### src/rtl/puf_pkg.sv
// Shared types and default widths for the arbiter-PUF reader.
package puf_pkg;

  localparam int PUF_CHAL_W = 32;
  localparam int PUF_RESP_W = 32;

  typedef enum logic [2:0] {
    IDLE,
    PRE,
    FIRE,
    SAMPLE,
    DONE
  } state_e;

  function automatic int max_int(input int a, input int b);
    return (a > b) ? a : b;
  endfunction

endpackage

### src/rtl/puf_sync.sv
// Two-flop synchroniser bank for the asynchronous PUF response bits.
module puf_sync #(
  parameter int DATA_W = 32
) (
  input  logic              clk,
  input  logic              rst_n,
  input  logic [DATA_W-1:0] din,
  output logic [DATA_W-1:0] dout
);

  logic [DATA_W-1:0] sync_p0;

  always_ff @(posedge clk or negedge rst_n) begin
    if (!rst_n) begin
      sync_p0 <= '0;
      dout    <= '0;
    end else begin
      sync_p0 <= din;
      dout    <= sync_p0;
    end
  end

endmodule

### src/rtl/puf_reader.sv
// Arbiter-PUF initiator: NUM_EVAL races per challenge, per-bit majority vote of the synchronised ID.
// Optional per-bit disagreement mask when PUF_READER_STABILITY_EN is defined.
module puf_reader
  import puf_pkg::*;
#(
  parameter int CHAL_W     = PUF_CHAL_W,
  parameter int RESP_W     = PUF_RESP_W,
  parameter int PRE_CYC    = 4,
  parameter int SETTLE_CYC = 8,
  parameter int NUM_EVAL   = 5
) (
  input  logic              clk_i,
  input  logic              rst_ni,
  input  logic              req_valid_i,
  output logic              req_ready_o,
  input  logic [CHAL_W-1:0] req_challenge_i,
  output logic              puf_enable_o,
  output logic [CHAL_W-1:0] puf_challenge_o,
  input  logic [RESP_W-1:0] puf_id_i,
  output logic              rsp_valid_o,
  input  logic              rsp_ready_i,
  output logic [RESP_W-1:0] rsp_id_o,
  output logic [RESP_W-1:0] rsp_unstable_o
);

  localparam int MAX_CYC = max_int(PRE_CYC, SETTLE_CYC);
  localparam int CYC_W   = (MAX_CYC > 1) ? $clog2(MAX_CYC) : 1;
  localparam int EVAL_W  = (NUM_EVAL > 1) ? $clog2(NUM_EVAL) : 1;
  localparam int CNT_W   = $clog2(NUM_EVAL + 1);

  if ((NUM_EVAL < 1) || (NUM_EVAL % 2 == 0)) begin : g_bad_num_eval
    $error("puf_reader: NUM_EVAL must be odd and >= 1");
  end
  if (SETTLE_CYC < 3) begin : g_bad_settle
    $error("puf_reader: SETTLE_CYC must be >= 3 to cover the synchroniser");
  end
  if (PRE_CYC < 1) begin : g_bad_pre
    $error("puf_reader: PRE_CYC must be >= 1");
  end

  state_e             state;
  logic [CYC_W-1:0]   cyc_cnt;
  logic [EVAL_W-1:0]  eval_cnt;
  logic [CNT_W-1:0]   ones_cnt [RESP_W];
  logic [RESP_W-1:0]  sync_id;
  logic [RESP_W-1:0]  vote;
  logic               accept;

  puf_sync #(.DATA_W(RESP_W)) u_sync (
    .clk   (clk_i),
    .rst_n (rst_ni),
    .din   (puf_id_i),
    .dout  (sync_id)
  );

  assign accept = (state == IDLE) && req_valid_i && req_ready_o;

  always_comb begin
    vote = '0;
    for (int i = 0; i < RESP_W; i++) begin
      vote[i] = ones_cnt[i] > CNT_W'(NUM_EVAL / 2);
    end
  end

  // Vote counters carry no reset: they are cleared on every accepted request.
  always_ff @(posedge clk_i) begin
    if (accept) begin
      for (int i = 0; i < RESP_W; i++) ones_cnt[i] <= '0;
    end else if (state == SAMPLE) begin
      for (int i = 0; i < RESP_W; i++) ones_cnt[i] <= ones_cnt[i] + CNT_W'(sync_id[i]);
    end
  end

  always_ff @(posedge clk_i or negedge rst_ni) begin
    if (!rst_ni) begin
      state           <= IDLE;
      cyc_cnt         <= '0;
      eval_cnt        <= '0;
      req_ready_o     <= 1'b0;
      puf_enable_o    <= 1'b0;
      puf_challenge_o <= '0;
      rsp_valid_o     <= 1'b0;
      rsp_id_o        <= '0;
    end else begin
      case (state)
        IDLE: begin
          req_ready_o <= 1'b1;
          if (accept) begin
            req_ready_o     <= 1'b0;
            puf_challenge_o <= req_challenge_i;
            eval_cnt        <= '0;
            cyc_cnt         <= '0;
            state           <= PRE;
          end
        end
        PRE: begin
          if (cyc_cnt == CYC_W'(PRE_CYC - 1)) begin
            cyc_cnt      <= '0;
            puf_enable_o <= 1'b1;
            state        <= FIRE;
          end else begin
            cyc_cnt <= cyc_cnt + 1'b1;
          end
        end
        FIRE: begin
          if (cyc_cnt == CYC_W'(SETTLE_CYC - 1)) begin
            cyc_cnt <= '0;
            state   <= SAMPLE;
          end else begin
            cyc_cnt <= cyc_cnt + 1'b1;
          end
        end
        SAMPLE: begin
          puf_enable_o <= 1'b0;
          if (eval_cnt == EVAL_W'(NUM_EVAL - 1)) begin
            state <= DONE;
          end else begin
            eval_cnt <= eval_cnt + 1'b1;
            state    <= PRE;
          end
        end
        DONE: begin
          // First DONE cycle registers the vote taken from the final SAMPLE update.
          if (!rsp_valid_o) begin
            rsp_valid_o <= 1'b1;
            rsp_id_o    <= vote;
          end else if (rsp_ready_i) begin
            rsp_valid_o <= 1'b0;
            req_ready_o <= 1'b1;
            state       <= IDLE;
          end
        end
        default: state <= IDLE;
      endcase
    end
  end

`ifdef PUF_READER_STABILITY_EN
  logic [RESP_W-1:0] unstable;

  always_comb begin
    unstable = '0;
    for (int i = 0; i < RESP_W; i++) begin
      unstable[i] = (ones_cnt[i] != '0) && (ones_cnt[i] != CNT_W'(NUM_EVAL));
    end
  end

  always_ff @(posedge clk_i or negedge rst_ni) begin
    if (!rst_ni) begin
      rsp_unstable_o <= '0;
    end else if ((state == DONE) && !rsp_valid_o) begin
      rsp_unstable_o <= unstable;
    end
  end
`else
  assign rsp_unstable_o = '0;
`endif

endmodule
### config.mk
export PLATFORM = asap7
export DESIGN_NAME = puf_reader
export DESIGN_NICKNAME = d
export VERILOG_FILES = /design/src/rtl/puf_pkg.sv /design/src/rtl/puf_sync.sv /design/src/rtl/puf_reader.sv
export SDC_FILE = /design/constraint.sdc
export NUM_CORES = 1
export LEC_CHECK = 0
export CORE_MARGIN = 2
export CORE_UTILIZATION = 29
export CORNER = TC
export DETAILED_ROUTE_END_ITERATION = 8
export DONT_BUFFER_PORTS = 1
export SYNTH_ARGS = -nofsm -noshare
export SYNTH_HDL_FRONTEND = slang
export SYNTH_SLANG_ARGS = --single-unit
### constraint.sdc
# times in ps, capacitances in fF
create_clock -name clk_i -period 760 [get_ports clk_i]
set_clock_uncertainty 20 [all_clocks]
set_input_delay 76 -clock clk_i [delete_from_list [all_inputs] [get_ports clk_i]]
set_output_delay 76 -clock clk_i [all_outputs]
set_load 0.5 [all_outputs]
==> results.json, run 1 <==
{
  "outcome": "finished with violations",
  "failed_checks": "hold timing, slew limit",
  "max-cap-violations": 0,
  "timing.final.hold_violations": 2,
  "crit_type": "register to register",
  "grt_overflow_total": 0,
  "finalSetupTns_ps": 0,
  "fmax_mhz": 2100,
  "rsz0062_at_grt": "false",
  "tritoncts_num_sinks": 236,
  "timing.critical_path.arrival_ps": 522,
  "critical_path.endpoint_type": "register",
  "hold_class": "primary input to async pin",
  "final_instance_area_um2": 164,
  "global_route_wire_length_before_repair_um": 4240,
  "worst-endpoint-required_ps": 805,
  "coreArea_um2": 472,
  "vias": 8437,
  "crit_fanout": 65,
  "gp_congestion": 0.539,
  "period_needed_ps": 477,
  "mostFrequentLayoutCells": "148 x BUFx2, 140 x DFFASRHQNx1, 140 x TIEHIx1, 130 x INVx1, 96 x DFFHQNx1",
  "ys_seq_elements": 236,
  "place_ws_ps": 307,
  "syn2layout_area_growth_pct": 17.4,
  "num_io_pins": 167,
  "drt_first_iter_violations": 212,
  "worst_ir_drop_vdd_uv": 2820,
  "drive_above_1_share_pct": 33.0,
  "drc": 0,
  "tightestPinTransition_ps": 323,
  "postCtsSetupRepairBufs": 0,
  "worst_skew_pair.late_latency_ps": 86,
  "whs_ps": -4.44,
  "max_slew_margin_pct": -0.977,
  "synth_sequential_area_ratio_pct": 58.1,
  "antenna-diode-count": 0,
  "floorplan.initialDensity_pct": 29.6,
  "power_density_nw_per_um2": 7160,
  "worst-r2r-cell-count": 6,
  "cts.hold.buffers_added": 146,
  "antenna_left": 0,
  "dpl.cell_count": 1157,
  "layout_setup_ws_ps": 283,
  "slew_violations": 11,
  "syn_area_um2": 140,
  "fp.dieW_um": 25.9,
  "drt_pass1_iterations": 4,
  "report.final.setup_viol": 0,
  "filler_cell_count": 2102,
  "instances_no_fill": 1331,
  "die_y_um": 25.9,
  "yosys.area.top_type": "DFFASRHQNx1",
  "number_of_distinct_standard_cells_referenced_by_the_synthesized_netlist": 28,
  "grt_pass1_vias": 8015,
  "synth_top_cells_by_area": "DFFASRHQNx1 38%, DFFHQNx1 20%, OA211x2 4.3%",
  "netlist.area_leader.share_pct": 38.0,
  "yosysWarningCount": 1,
  "hpwlAfterDp_um": 1750,
  "timing.final.crit_share_pct": 62.8,
  "clockRootBuffer": "BUFx8",
  "placement.io_buffers": 0,
  "detailed_place.area_um2": 146,
  "post_drt_via_cell_ratio": 6.34,
  "postLayoutCoreUtil_pct": 34.7,
  "layout_commonest_cell": "BUFx2",
  "tritoncts.num_buffers": 16,
  "cts-root-to-sink-buffers": 3,
  "post_drt_wl_per_cell_um": 2.01,
  "floorplan.die_area_um2": 673,
  "tritoncts_clock_tree": "built",
  "r2r_slack_ps": 283,
  "cts_max_level": 1,
  "final_nets": 1229,
  "maximum_number_of_pins_on_one_net_before_global_route_repair": 141,
  "clk_transition_reported_paths_ps": 16,
  "globalRouteTotalUtil_pct": 4.71,
  "synthesis.area_per_instance_um2": 0.156,
  "std_cell_rows": 80,
  "crit_path_start_kind": "register",
  "rr_endpoint": "eval_cnt[2]$_DFFE_PN0P_",
  "power_leakage_nw": 124,
  "worst_r2r_startpoint": "state[2]$_DFFE_PN0P_",
  "finalPower_mw": 1.17,
  "wl_um": 2670,
  "post_synth_inst_count": 893
}
cell usage after synthesis, drive strengths merged:
| cell type | count |
|---|---|
| INV | 130 |
| OR4 | 18 |
| NAND2 | 17 |
| AND4 | 3 |
| AND2 | 52 |
| AOI211 | 1 |
| AO21 | 60 |
| BUF | 70 |
| AOI21 | 35 |
| OA21 | 41 |
| TIEHI | 1 |
| DFFHQN | 96 |
| OAI21 | 34 |
| OR2 | 17 |
| OR3 | 36 |
| XNOR2 | 1 |
| OA211 | 52 |
| DFFASRHQN | 140 |
| AND3 | 37 |
| NOR2 | 20 |
| XOR2 | 31 |
| TIELO | 1 |
registers in the layout, summed over array words and instances, names as in the netlist:
signal	flops
u_sync.dout	32
puf_challenge_o	32
puf_enable_o	1
u_sync.sync_p0	32
ones_cnt	96
rsp_id_o	32
req_ready_o	1
state	3
eval_cnt	3
cyc_cnt	3
rsp_valid_o	1
where the power goes:
group / total, mW / switching (mW) / internal [mW]
Clock: 0.312 / 0.134 / 0.178
Sequential: 0.554 / 0.0795 / 0.474
Combinational: 0.308 / 0.137 / 0.171
Total: 1.17 / 0.351 / 0.823
per-layer routing:
| layer | vias up | routed length, um | track usage, % | share of wire [%] |
|---|---|---|---|---|
| M7 | - | 0 | 0 | 0 |
| M6 | 0 | 0 | 0 | 0 |
| M5 | 0 | 119 | 1.38 | 4.5 |
| M4 | 119 | 296 | 2.51 | 11 |
| M3 | 398 | 1210 | 8.91 | 45 |
| M2 | 4680 | 1050 | 10.4 | 39 |
| M1 | 3240 | - | - | - |
worst max-delay path: stages (launching register included):
cell,delay [ps]
DFFASRHQNx1,93
INVx1,31
OR3x1,80
BUFx6f,50
AND2x2,76
OA21x2,38
AO21x1,15
cell type report:
class                   instances  area (um2)  area share (%)
tie cells                     172        7.52            4.59
multi-input cells             455        46.9            28.6
repair buffers                150        11.2            6.84
flip-flops and latches        236        81.1            49.4
well taps                     160        4.67            2.85
inverters                     130        5.69            3.47
clock buffers                  26        6.46            3.94
clock inverters                 2       0.437           0.267
kinds of logic after synthesis:
kind of cell,count (synthesis),synth area share [%]
buffers and inverters,200,8.27
AO/OA/AOI/OAI,223,17.1
XOR/XNOR,32,3.68
AND/OR/NAND/NOR,200,12.8
other,2,0.0627
flip-flops,236,58.1
worst max-delay path by stage:
| stage | slack (ps) | end | cells after the start | start |
|---|---|---|---|---|
| global route | 272 | eval_cnt[2]$_DFFE_PN0P_ | 6 | state[2]$_DFFE_PN0P_ |
| CTS | 306 | eval_cnt[2]$_DFFE_PN0P_ | 6 | state[2]$_DFFE_PN0P_ |
| floorplan | 467 | ones_cnt[0][95]$_SDFFCE_PP0P_ | 7 | state[1]$_DFFE_PN0P_ |
| global placement | 319 | eval_cnt[2]$_DFFE_PN0P_ | 6 | state[2]$_DFFE_PN0P_ |
| detailed placement | 307 | eval_cnt[2]$_DFFE_PN0P_ | 6 | state[2]$_DFFE_PN0P_ |
| finish | 283 | eval_cnt[2]$_DFFE_PN0P_ | 6 | state[2]$_DFFE_PN0P_ |
(Power assumes the default switching activity.)
==> run 2: changes to the inputs <==
==> constraint.sdc (replaced) <==
# times in ps, capacitances in fF
create_clock -name clk_i -period 465 [get_ports clk_i]
set_clock_uncertainty 20 [all_clocks]
set_input_delay 46.5 -clock clk_i [delete_from_list [all_inputs] [get_ports clk_i]]
set_output_delay 46.5 -clock clk_i [all_outputs]
set_load 0.5 [all_outputs]
==> run 2 against run 1 <==
  * The flow finishes with violations (hold timing)
  * Worst hold slack improved by 1.8 ps
  * Combinational power increased by 81%
  * Sequential share of layout area down 3.1 points
  * Flip-flop and latch count unchanged
  * Global-route usage rose by 0.22 points
  * Cell area increased by 6.7%
  * Non-clock buffer count up 139
  * Cell count rose by 10%
  * Setup slack worse by 190 ps
  * Routed wire length is 7.1% higher
  * Critical path type unchanged
==> results.json, run 2 (same netlist as run 1, synthesis figures left out) <==
{
  "die_y_um": 25.9,
  "placement.io_buffers": 0,
  "drt_pass1_iterations": 4,
  "cts.hold.buffers_added": 240,
  "whs_ps": -2.69,
  "cts-root-to-sink-buffers": 3,
  "timing.critical_path.arrival_ps": 432,
  "power_leakage_nw": 136,
  "layout_commonest_cell": "BUFx2",
  "power_density_nw_per_um2": 11400,
  "fmax_mhz": 2660,
  "worst-r2r-cell-count": 5,
  "dr_wl_m3_um": 1360,
  "post_drt_via_cell_ratio": 6.17,
  "slew_violations": 0,
  "floorplan.die_area_um2": 673,
  "filler_cell_count": 2070,
  "worst_ir_drop_vdd_uv": 4100,
  "outcome": "finished with violations",
  "timing.final.crit_share_pct": 80.9,
  "antenna-diode-count": 0,
  "detailed_place.area_um2": 147,
  "maximum_number_of_pins_on_one_net_before_global_route_repair": 74,
  "mostFrequentLayoutCells": "279 x BUFx2, 140 x DFFASRHQNx1, 140 x TIEHIx1, 130 x INVx1, 96 x DFFHQNx1",
  "vias": 9071,
  "hpwlAfterDp_um": 1780,
  "postCtsSetupRepairBufs": 0,
  "rsz0062_at_grt": "false",
  "multi_input_comb_area_um2": 46.9,
  "global_route_wire_length_before_repair_um": 4380,
  "grt_overflow_total": 0,
  "finalSetupTns_ps": 0,
  "final_instance_area_um2": 175,
  "worst-endpoint-required_ps": 520,
  "period_needed_ps": 376,
  "tritoncts_clock_tree": "built",
  "registers.top_by_ff_count": "ones_cnt",
  "coreArea_um2": 472,
  "wl_um": 2860,
  "tritoncts.num_buffers": 16,
  "critical_path.endpoint_type": "register",
  "drc": 0,
  "timing.final.hold_violations": 2,
  "drt-m2-wl_um": 1060,
  "drive_above_1_share_pct": 40.0,
  "wl_m4_um": 331,
  "top_layer": "M5",
  "globalRouteTotalUtil_pct": 4.93,
  "floorplan.initialDensity_pct": 29.6,
  "tritoncts_num_sinks": 236,
  "num_io_pins": 167,
  "report.final.setup_viol": 0,
  "hold_class": "primary input to async pin",
  "std_cell_rows": 80,
  "crit_type": "register to register",
  "crit_fanout": 57,
  "failed_checks": "hold timing",
  "crit_path_start_kind": "register",
  "cts_max_level": 1,
  "clk_transition_reported_paths_ps": 17,
  "max_slew_margin_pct": 26.5,
  "final_nets": 1368,
  "syn2layout_area_growth_pct": 25.3,
  "post_drt_wl_per_cell_um": 1.95,
  "fp.dieW_um": 25.9,
  "worst_skew_pair.late_latency_ps": 85,
  "grt_pass1_vias": 8412,
  "seq_area_um2": 81.1,
  "clockRootBuffer": "BUFx8",
  "drt_first_iter_violations": 232,
  "max-cap-violations": 0,
  "tightestPinTransition_ps": 235,
  "gp_congestion": 0.528,
  "number_of_flip_flops_in_the_largest_register": 96,
  "antenna_left": 0
}
==> run 2: cell types whose count changed in the layout (fill, tap and decap cells not counted) <==
cell	change
CKINVDCx8	-1
BUFx6f	+1
INVx5	+1
BUFx24	+2
CKINVDCx5p33	+2
BUFx4f	-2
BUFx2	+131
BUFx4	+1
BUFx3	+4
BUFx8	-1
==> run 2: layout make-up <==
cell class	instances	area share [%]
tie cells	172	4.30
clock inverters	4	0.492
well taps	160	2.67
multi-input cells	455	26.8
flip-flops and latches	236	46.3
inverters	130	3.25
clock buffers	23	3.83
repair buffers	289	12.3
==> run 2: path summary, 6_finish.rpt <==
path	from	slack, ps	to
min in group clk_i	req_valid_i	6	cyc_cnt[0]$_DFFE_PN0P_
worst max register to register	state[0]$_DFFE_PN0P_	89	ones_cnt[0][29]$_SDFFCE_PN0P_
max in group asynchronous	rst_ni	312	u_sync.sync_p0[15]$_DFF_PN0_
worst min register to register	u_sync.sync_p0[15]$_DFF_PN0_	20	u_sync.dout[15]$_DFF_PN0_
worst min-delay path	rst_ni	-3	u_sync.dout[0]$_DFF_PN0_
worst max-delay path	state[0]$_DFFE_PN0P_	89	ones_cnt[0][29]$_SDFFCE_PN0P_
==> run 2: through the flow <==
| step | power [mW] | hold slack, ps | instances | utilization (%) | worst slack (ps) |
|---|---|---|---|---|---|
| finish | 2.00 | -2.69 | 1469 | 37.0 | 88.7 |
| global route | 2.07 | 1.73 | 1469 | 37.0 | 80.8 |
| CTS | 2.01 | -26.9 | 1429 | 36.4 | 94.4 |
| detailed placement | 1.38 | 10.6 | 1162 | 31.1 | 100 |
| global placement | 1.37 | 10.7 | 1162 | 31.1 | 102 |
| floorplan | 1.34 | 5.34 | 1063 | - | 172 |
==> run 2: report_power, final <==
group | internal (mW) | leakage (nW) | switching, mW | total, mW
sequential | 0.774 | 45.0 | 0.130 | 0.904
combinational | 0.317 | 79.9 | 0.240 | 0.558
clock | 0.313 | 11.1 | 0.226 | 0.539
total | 1.41 | 136 | 0.596 | 2.00
==> run 2: per-layer routing <==
metal  GRT usage, %  up-vias
M6                0        0
M1                -     3517
M3             9.74      460
M2             10.6     4993
M4             2.59      101
M7                0        -
M5             1.26        0
==> run 2: critical path, stage by stage, from the launching register on <==
cell and delay [ps]:
DFFASRHQNx1 97, NAND2x2 29, OR4x1 51, BUFx3 59, OA211x2 69, AO21x2 26
==> run 3: changes to the inputs <==
--- a/config.mk
+++ b/config.mk
@@ -5,6 +5,7 @@
 export SDC_FILE = /design/constraint.sdc
 export NUM_CORES = 1
 export LEC_CHECK = 0
+export ABC_AREA = 1
 export CORE_MARGIN = 2
 export CORE_UTILIZATION = 29
 export CORNER = TC
==> constraint.sdc (replaced) <==
# times in ps, capacitances in fF
create_clock -name clk_i -period 360 [get_ports clk_i]
set_clock_uncertainty 20 [all_clocks]
set_input_delay 36 -clock clk_i [delete_from_list [all_inputs] [get_ports clk_i]]
set_output_delay 36 -clock clk_i [all_outputs]
set_load 0.5 [all_outputs]
==> run 3 against run 2 <==
  * The run now ends clean
  * First-iteration DRC count grew 17%
  * Synthesized area grew 8.9%
  * Non-clock buffer count up 93
  * Sequential power is 40% higher
  * Cell count is 17% higher
  * Sequential share of layout area fell by 4.2 points
  * Synthesized cell count rose by 18%
  * Die area is 7.5% higher
  * Combinational power is 110% higher
  * Core utilization rose by 0.090 points
  * Power up 49%
  * Critical endpoint is now puf_challenge_o[0]$_DFFE_PN0P_
  * Largest power group unchanged
  * Highest routed layer unchanged
==> results.json, run 3 <==
{
  "yosys.area.top_type": "DFFASRHQNx1",
  "power_frac_comb_pct": 38.4,
  "floorplan.initialDensity_pct": 29.4,
  "filler_cell_count": 2303,
  "fmax_mhz": 2870,
  "crit_fanout": 33,
  "slew_violations": 0,
  "rsz0062_at_grt": "false",
  "post_synth_inst_count": 1052,
  "place_ws_ps": 46.7,
  "power.net_switching_mw": 1.09,
  "number_of_distinct_standard_cells_referenced_by_the_synthesized_netlist": 31,
  "clockRootBuffer": "BUFx8",
  "tritoncts_num_sinks": 236,
  "hold_class": "primary input to async pin",
  "wl_um": 3080,
  "post_drt_wl_per_cell_um": 1.78,
  "placement.io_buffers": 0,
  "swShare_pct": 36.4,
  "layout_commonest_cell": "BUFx2",
  "synth-async-reset-ratio_pct": 59.3,
  "report.final.setup_viol": 0,
  "yosysWarningCount": 1,
  "mostFrequentLayoutCells": "366 x BUFx2, 173 x INVx1, 140 x DFFASRHQNx1, 140 x TIEHIx1, 100 x NOR2x1",
  "worst_r2r_startpoint": "state[1]$_DFFE_PN0P_",
  "ys_dominant_reg_cell": "DFFASRHQNx1",
  "cts_max_level": 1,
  "yosys.cell_count.top_type": "INVx1",
  "power_frac_seq_pct": 42.6,
  "std_cell_rows": 84,
  "rr_endpoint": "puf_challenge_o[0]$_DFFE_PN0P_",
  "layout_setup_ws_ps": 11.1,
  "finalPower_mw": 2.99,
  "post_drt_via_cell_ratio": 5.93,
  "number_of_flip_flops_in_the_largest_register": 96,
  "drc": 0,
  "vias": 10234,
  "grt_pass1_vias": 9649,
  "drt_first_iter_violations": 271,
  "finalSetupTns_ps": 0,
  "tritoncts_clock_tree": "built",
  "maximum_number_of_pins_on_one_net_before_global_route_repair": 141,
  "multi_input_comb_area_um2": 56.5,
  "antenna_left": 0,
  "power_density_nw_per_um2": 15500,
  "r2r_slack_ps": 11,
  "max-cap-violations": 0,
  "critical_path.endpoint_type": "register",
  "syn_area_um2": 152,
  "synthTopCellsByCount": "173 x INVx1, 140 x DFFASRHQNx1, 100 x NOR2x1",
  "outcome": "finished, final reports clean",
  "postCtsSetupRepairBufs": 0,
  "netlist.area_leader.share_pct": 34.9,
  "whs_ps": 3.93,
  "worst_skew_pair.late_latency_ps": 85,
  "crit_path_start_kind": "register",
  "coreArea_um2": 518,
  "worst-r2r-cell-count": 7,
  "globalRouteTotalUtil_pct": 4.91,
  "cts-root-to-sink-buffers": 3,
  "syn2layout_area_growth_pct": 26.5,
  "drive_above_1_share_pct": 33.1,
  "detailed_place.area_um2": 160,
  "seq_area_um2": 81.1,
  "timing.final.hold_violations": 0,
  "synth_top_cells_by_area": "DFFASRHQNx1 35%, DFFHQNx1 18%, OAI21x1 7.6%",
  "power_report.internal_total_mw": 1.90,
  "max_slew_margin_pct": 40.3,
  "p_clk_share_pct": 19.0,
  "synthesis.area_per_instance_um2": 0.145,
  "synth_sequential_area_ratio_pct": 53.3,
  "power_leakage_nw": 145,
  "grt_overflow_total": 0,
  "crit_start": "state[1]$_DFFE_PN0P_",
  "timing.critical_path.arrival_ps": 397,
  "antenna-diode-count": 0,
  "tightestPinTransition_ps": 191,
  "num_io_pins": 167,
  "fp.dieW_um": 26.9,
  "final_nets": 1617,
  "global_route_wire_length_before_repair_um": 4760,
  "tritoncts.num_buffers": 15,
  "drt_pass1_iterations": 4,
  "clk_transition_reported_paths_ps": 16,
  "die_y_um": 26.9,
  "worst-endpoint-required_ps": 408,
  "final_instance_area_um2": 192,
  "timing.final.crit_share_pct": 96.9,
  "floorplan.die_area_um2": 724,
  "crit_type": "register to register",
  "gp_congestion": 0.532,
  "worst_ir_drop_vdd_uv": 4590,
  "registers.top_by_ff_count": "ones_cnt",
  "period_needed_ps": 349,
  "hpwlAfterDp_um": 1930,
  "ys_seq_elements": 236
}
run 3: cell types whose count changed after synthesis, sizes merged, moves of 27 or more:
cell and change:
INV +47, OA211 -52, OAI21 +65, XOR2 -29, NOR2 +83, AND3 -28
AND2 -27, NAND2 +61
run 3: worst max-delay path, cell delays in order (launching register included):
cell	delay [ps]
DFFASRHQNx1	90
NAND3x2	32
NOR2x2	42
BUFx6f	40
NOR2x1	24
AO21x1	21
BUFx2	19
BUFx2	18
run 3: layout make-up:
type	instances	area share (%)
flip-flops and latches	236	42.1
multi-input cells	565	29.4
repair buffers	382	15.1
inverters	177	4.08
tie cells	172	3.91
clock buffers	24	2.71
well taps	168	2.55
clock inverters	2	0.114
run 3: what timing repair did:
item | 4_1_cts | 5_1_grt
hold buffers | 274 | 88
endpoints found under the hold margin | 217 | 59
endpoints found under the setup margin | 0 | 0
run 3: stage by stage:
stage	std cells	util, %
4_1_cts	1637	35.8
5_1_grt	1726	37.1
3_3_place_gp	1337	30.9
6_report	1726	37.1
3_5_place_dp	1337	30.9
2_1_floorplan	1222	-
run 3: power by group through the flow:
stage | sequential (mW) | clock [mW] | combinational (mW)
2_1_floorplan | 1.25 | 0 | 0.917
3_3_place_gp | 1.29 | 0 | 0.933
3_5_place_dp | 1.29 | 0 | 0.949
4_1_cts | 1.27 | 0.584 | 1.13
5_1_grt | 1.29 | 0.606 | 1.22
6_report | 1.27 | 0.568 | 1.15
run 3: worst max-delay path by stage:
| stage | slack (ps) | to |
|---|---|---|
| after floorplan | 95 | ones_cnt[0][54]$_SDFFCE_PP0P_ |
| after global placement | 51 | ones_cnt[0][58]$_SDFFCE_PP0P_ |
| after detailed placement | 47 | ones_cnt[0][73]$_SDFFCE_PP0P_ |
| after CTS | 26 | puf_challenge_o[2]$_DFFE_PN0P_ |
| after global routing | 4 | puf_challenge_o[26]$_DFFE_PN0P_ |
| final | 11 | puf_challenge_o[0]$_DFFE_PN0P_ |
run 3: cells by family after synthesis:
| logic type | after synthesis | synth area share [%] |
|---|---|---|
| and+or+nand+nor | 292 | 17.8 |
| AOI/OAI and AO/OA | 267 | 18.8 |
| buffers and inverters | 249 | 9.48 |
| DFF | 236 | 53.3 |
| xor gates and xnor gates | 6 | 0.633 |
| other | 2 | 0.0575 |
run 3: metal layers:
| metal | wire [um] | global-route usage, % | up-vias |
|---|---|---|---|
| M7 | 0 | 0 | - |
| M6 | 0 | 0 | 0 |
| M5 | 151 | 1.45 | 0 |
| M4 | 273 | 2.15 | 126 |
| M3 | 1530 | 10.3 | 480 |
| M2 | 1130 | 10.0 | 5532 |
| M1 | - | - | 4096 |
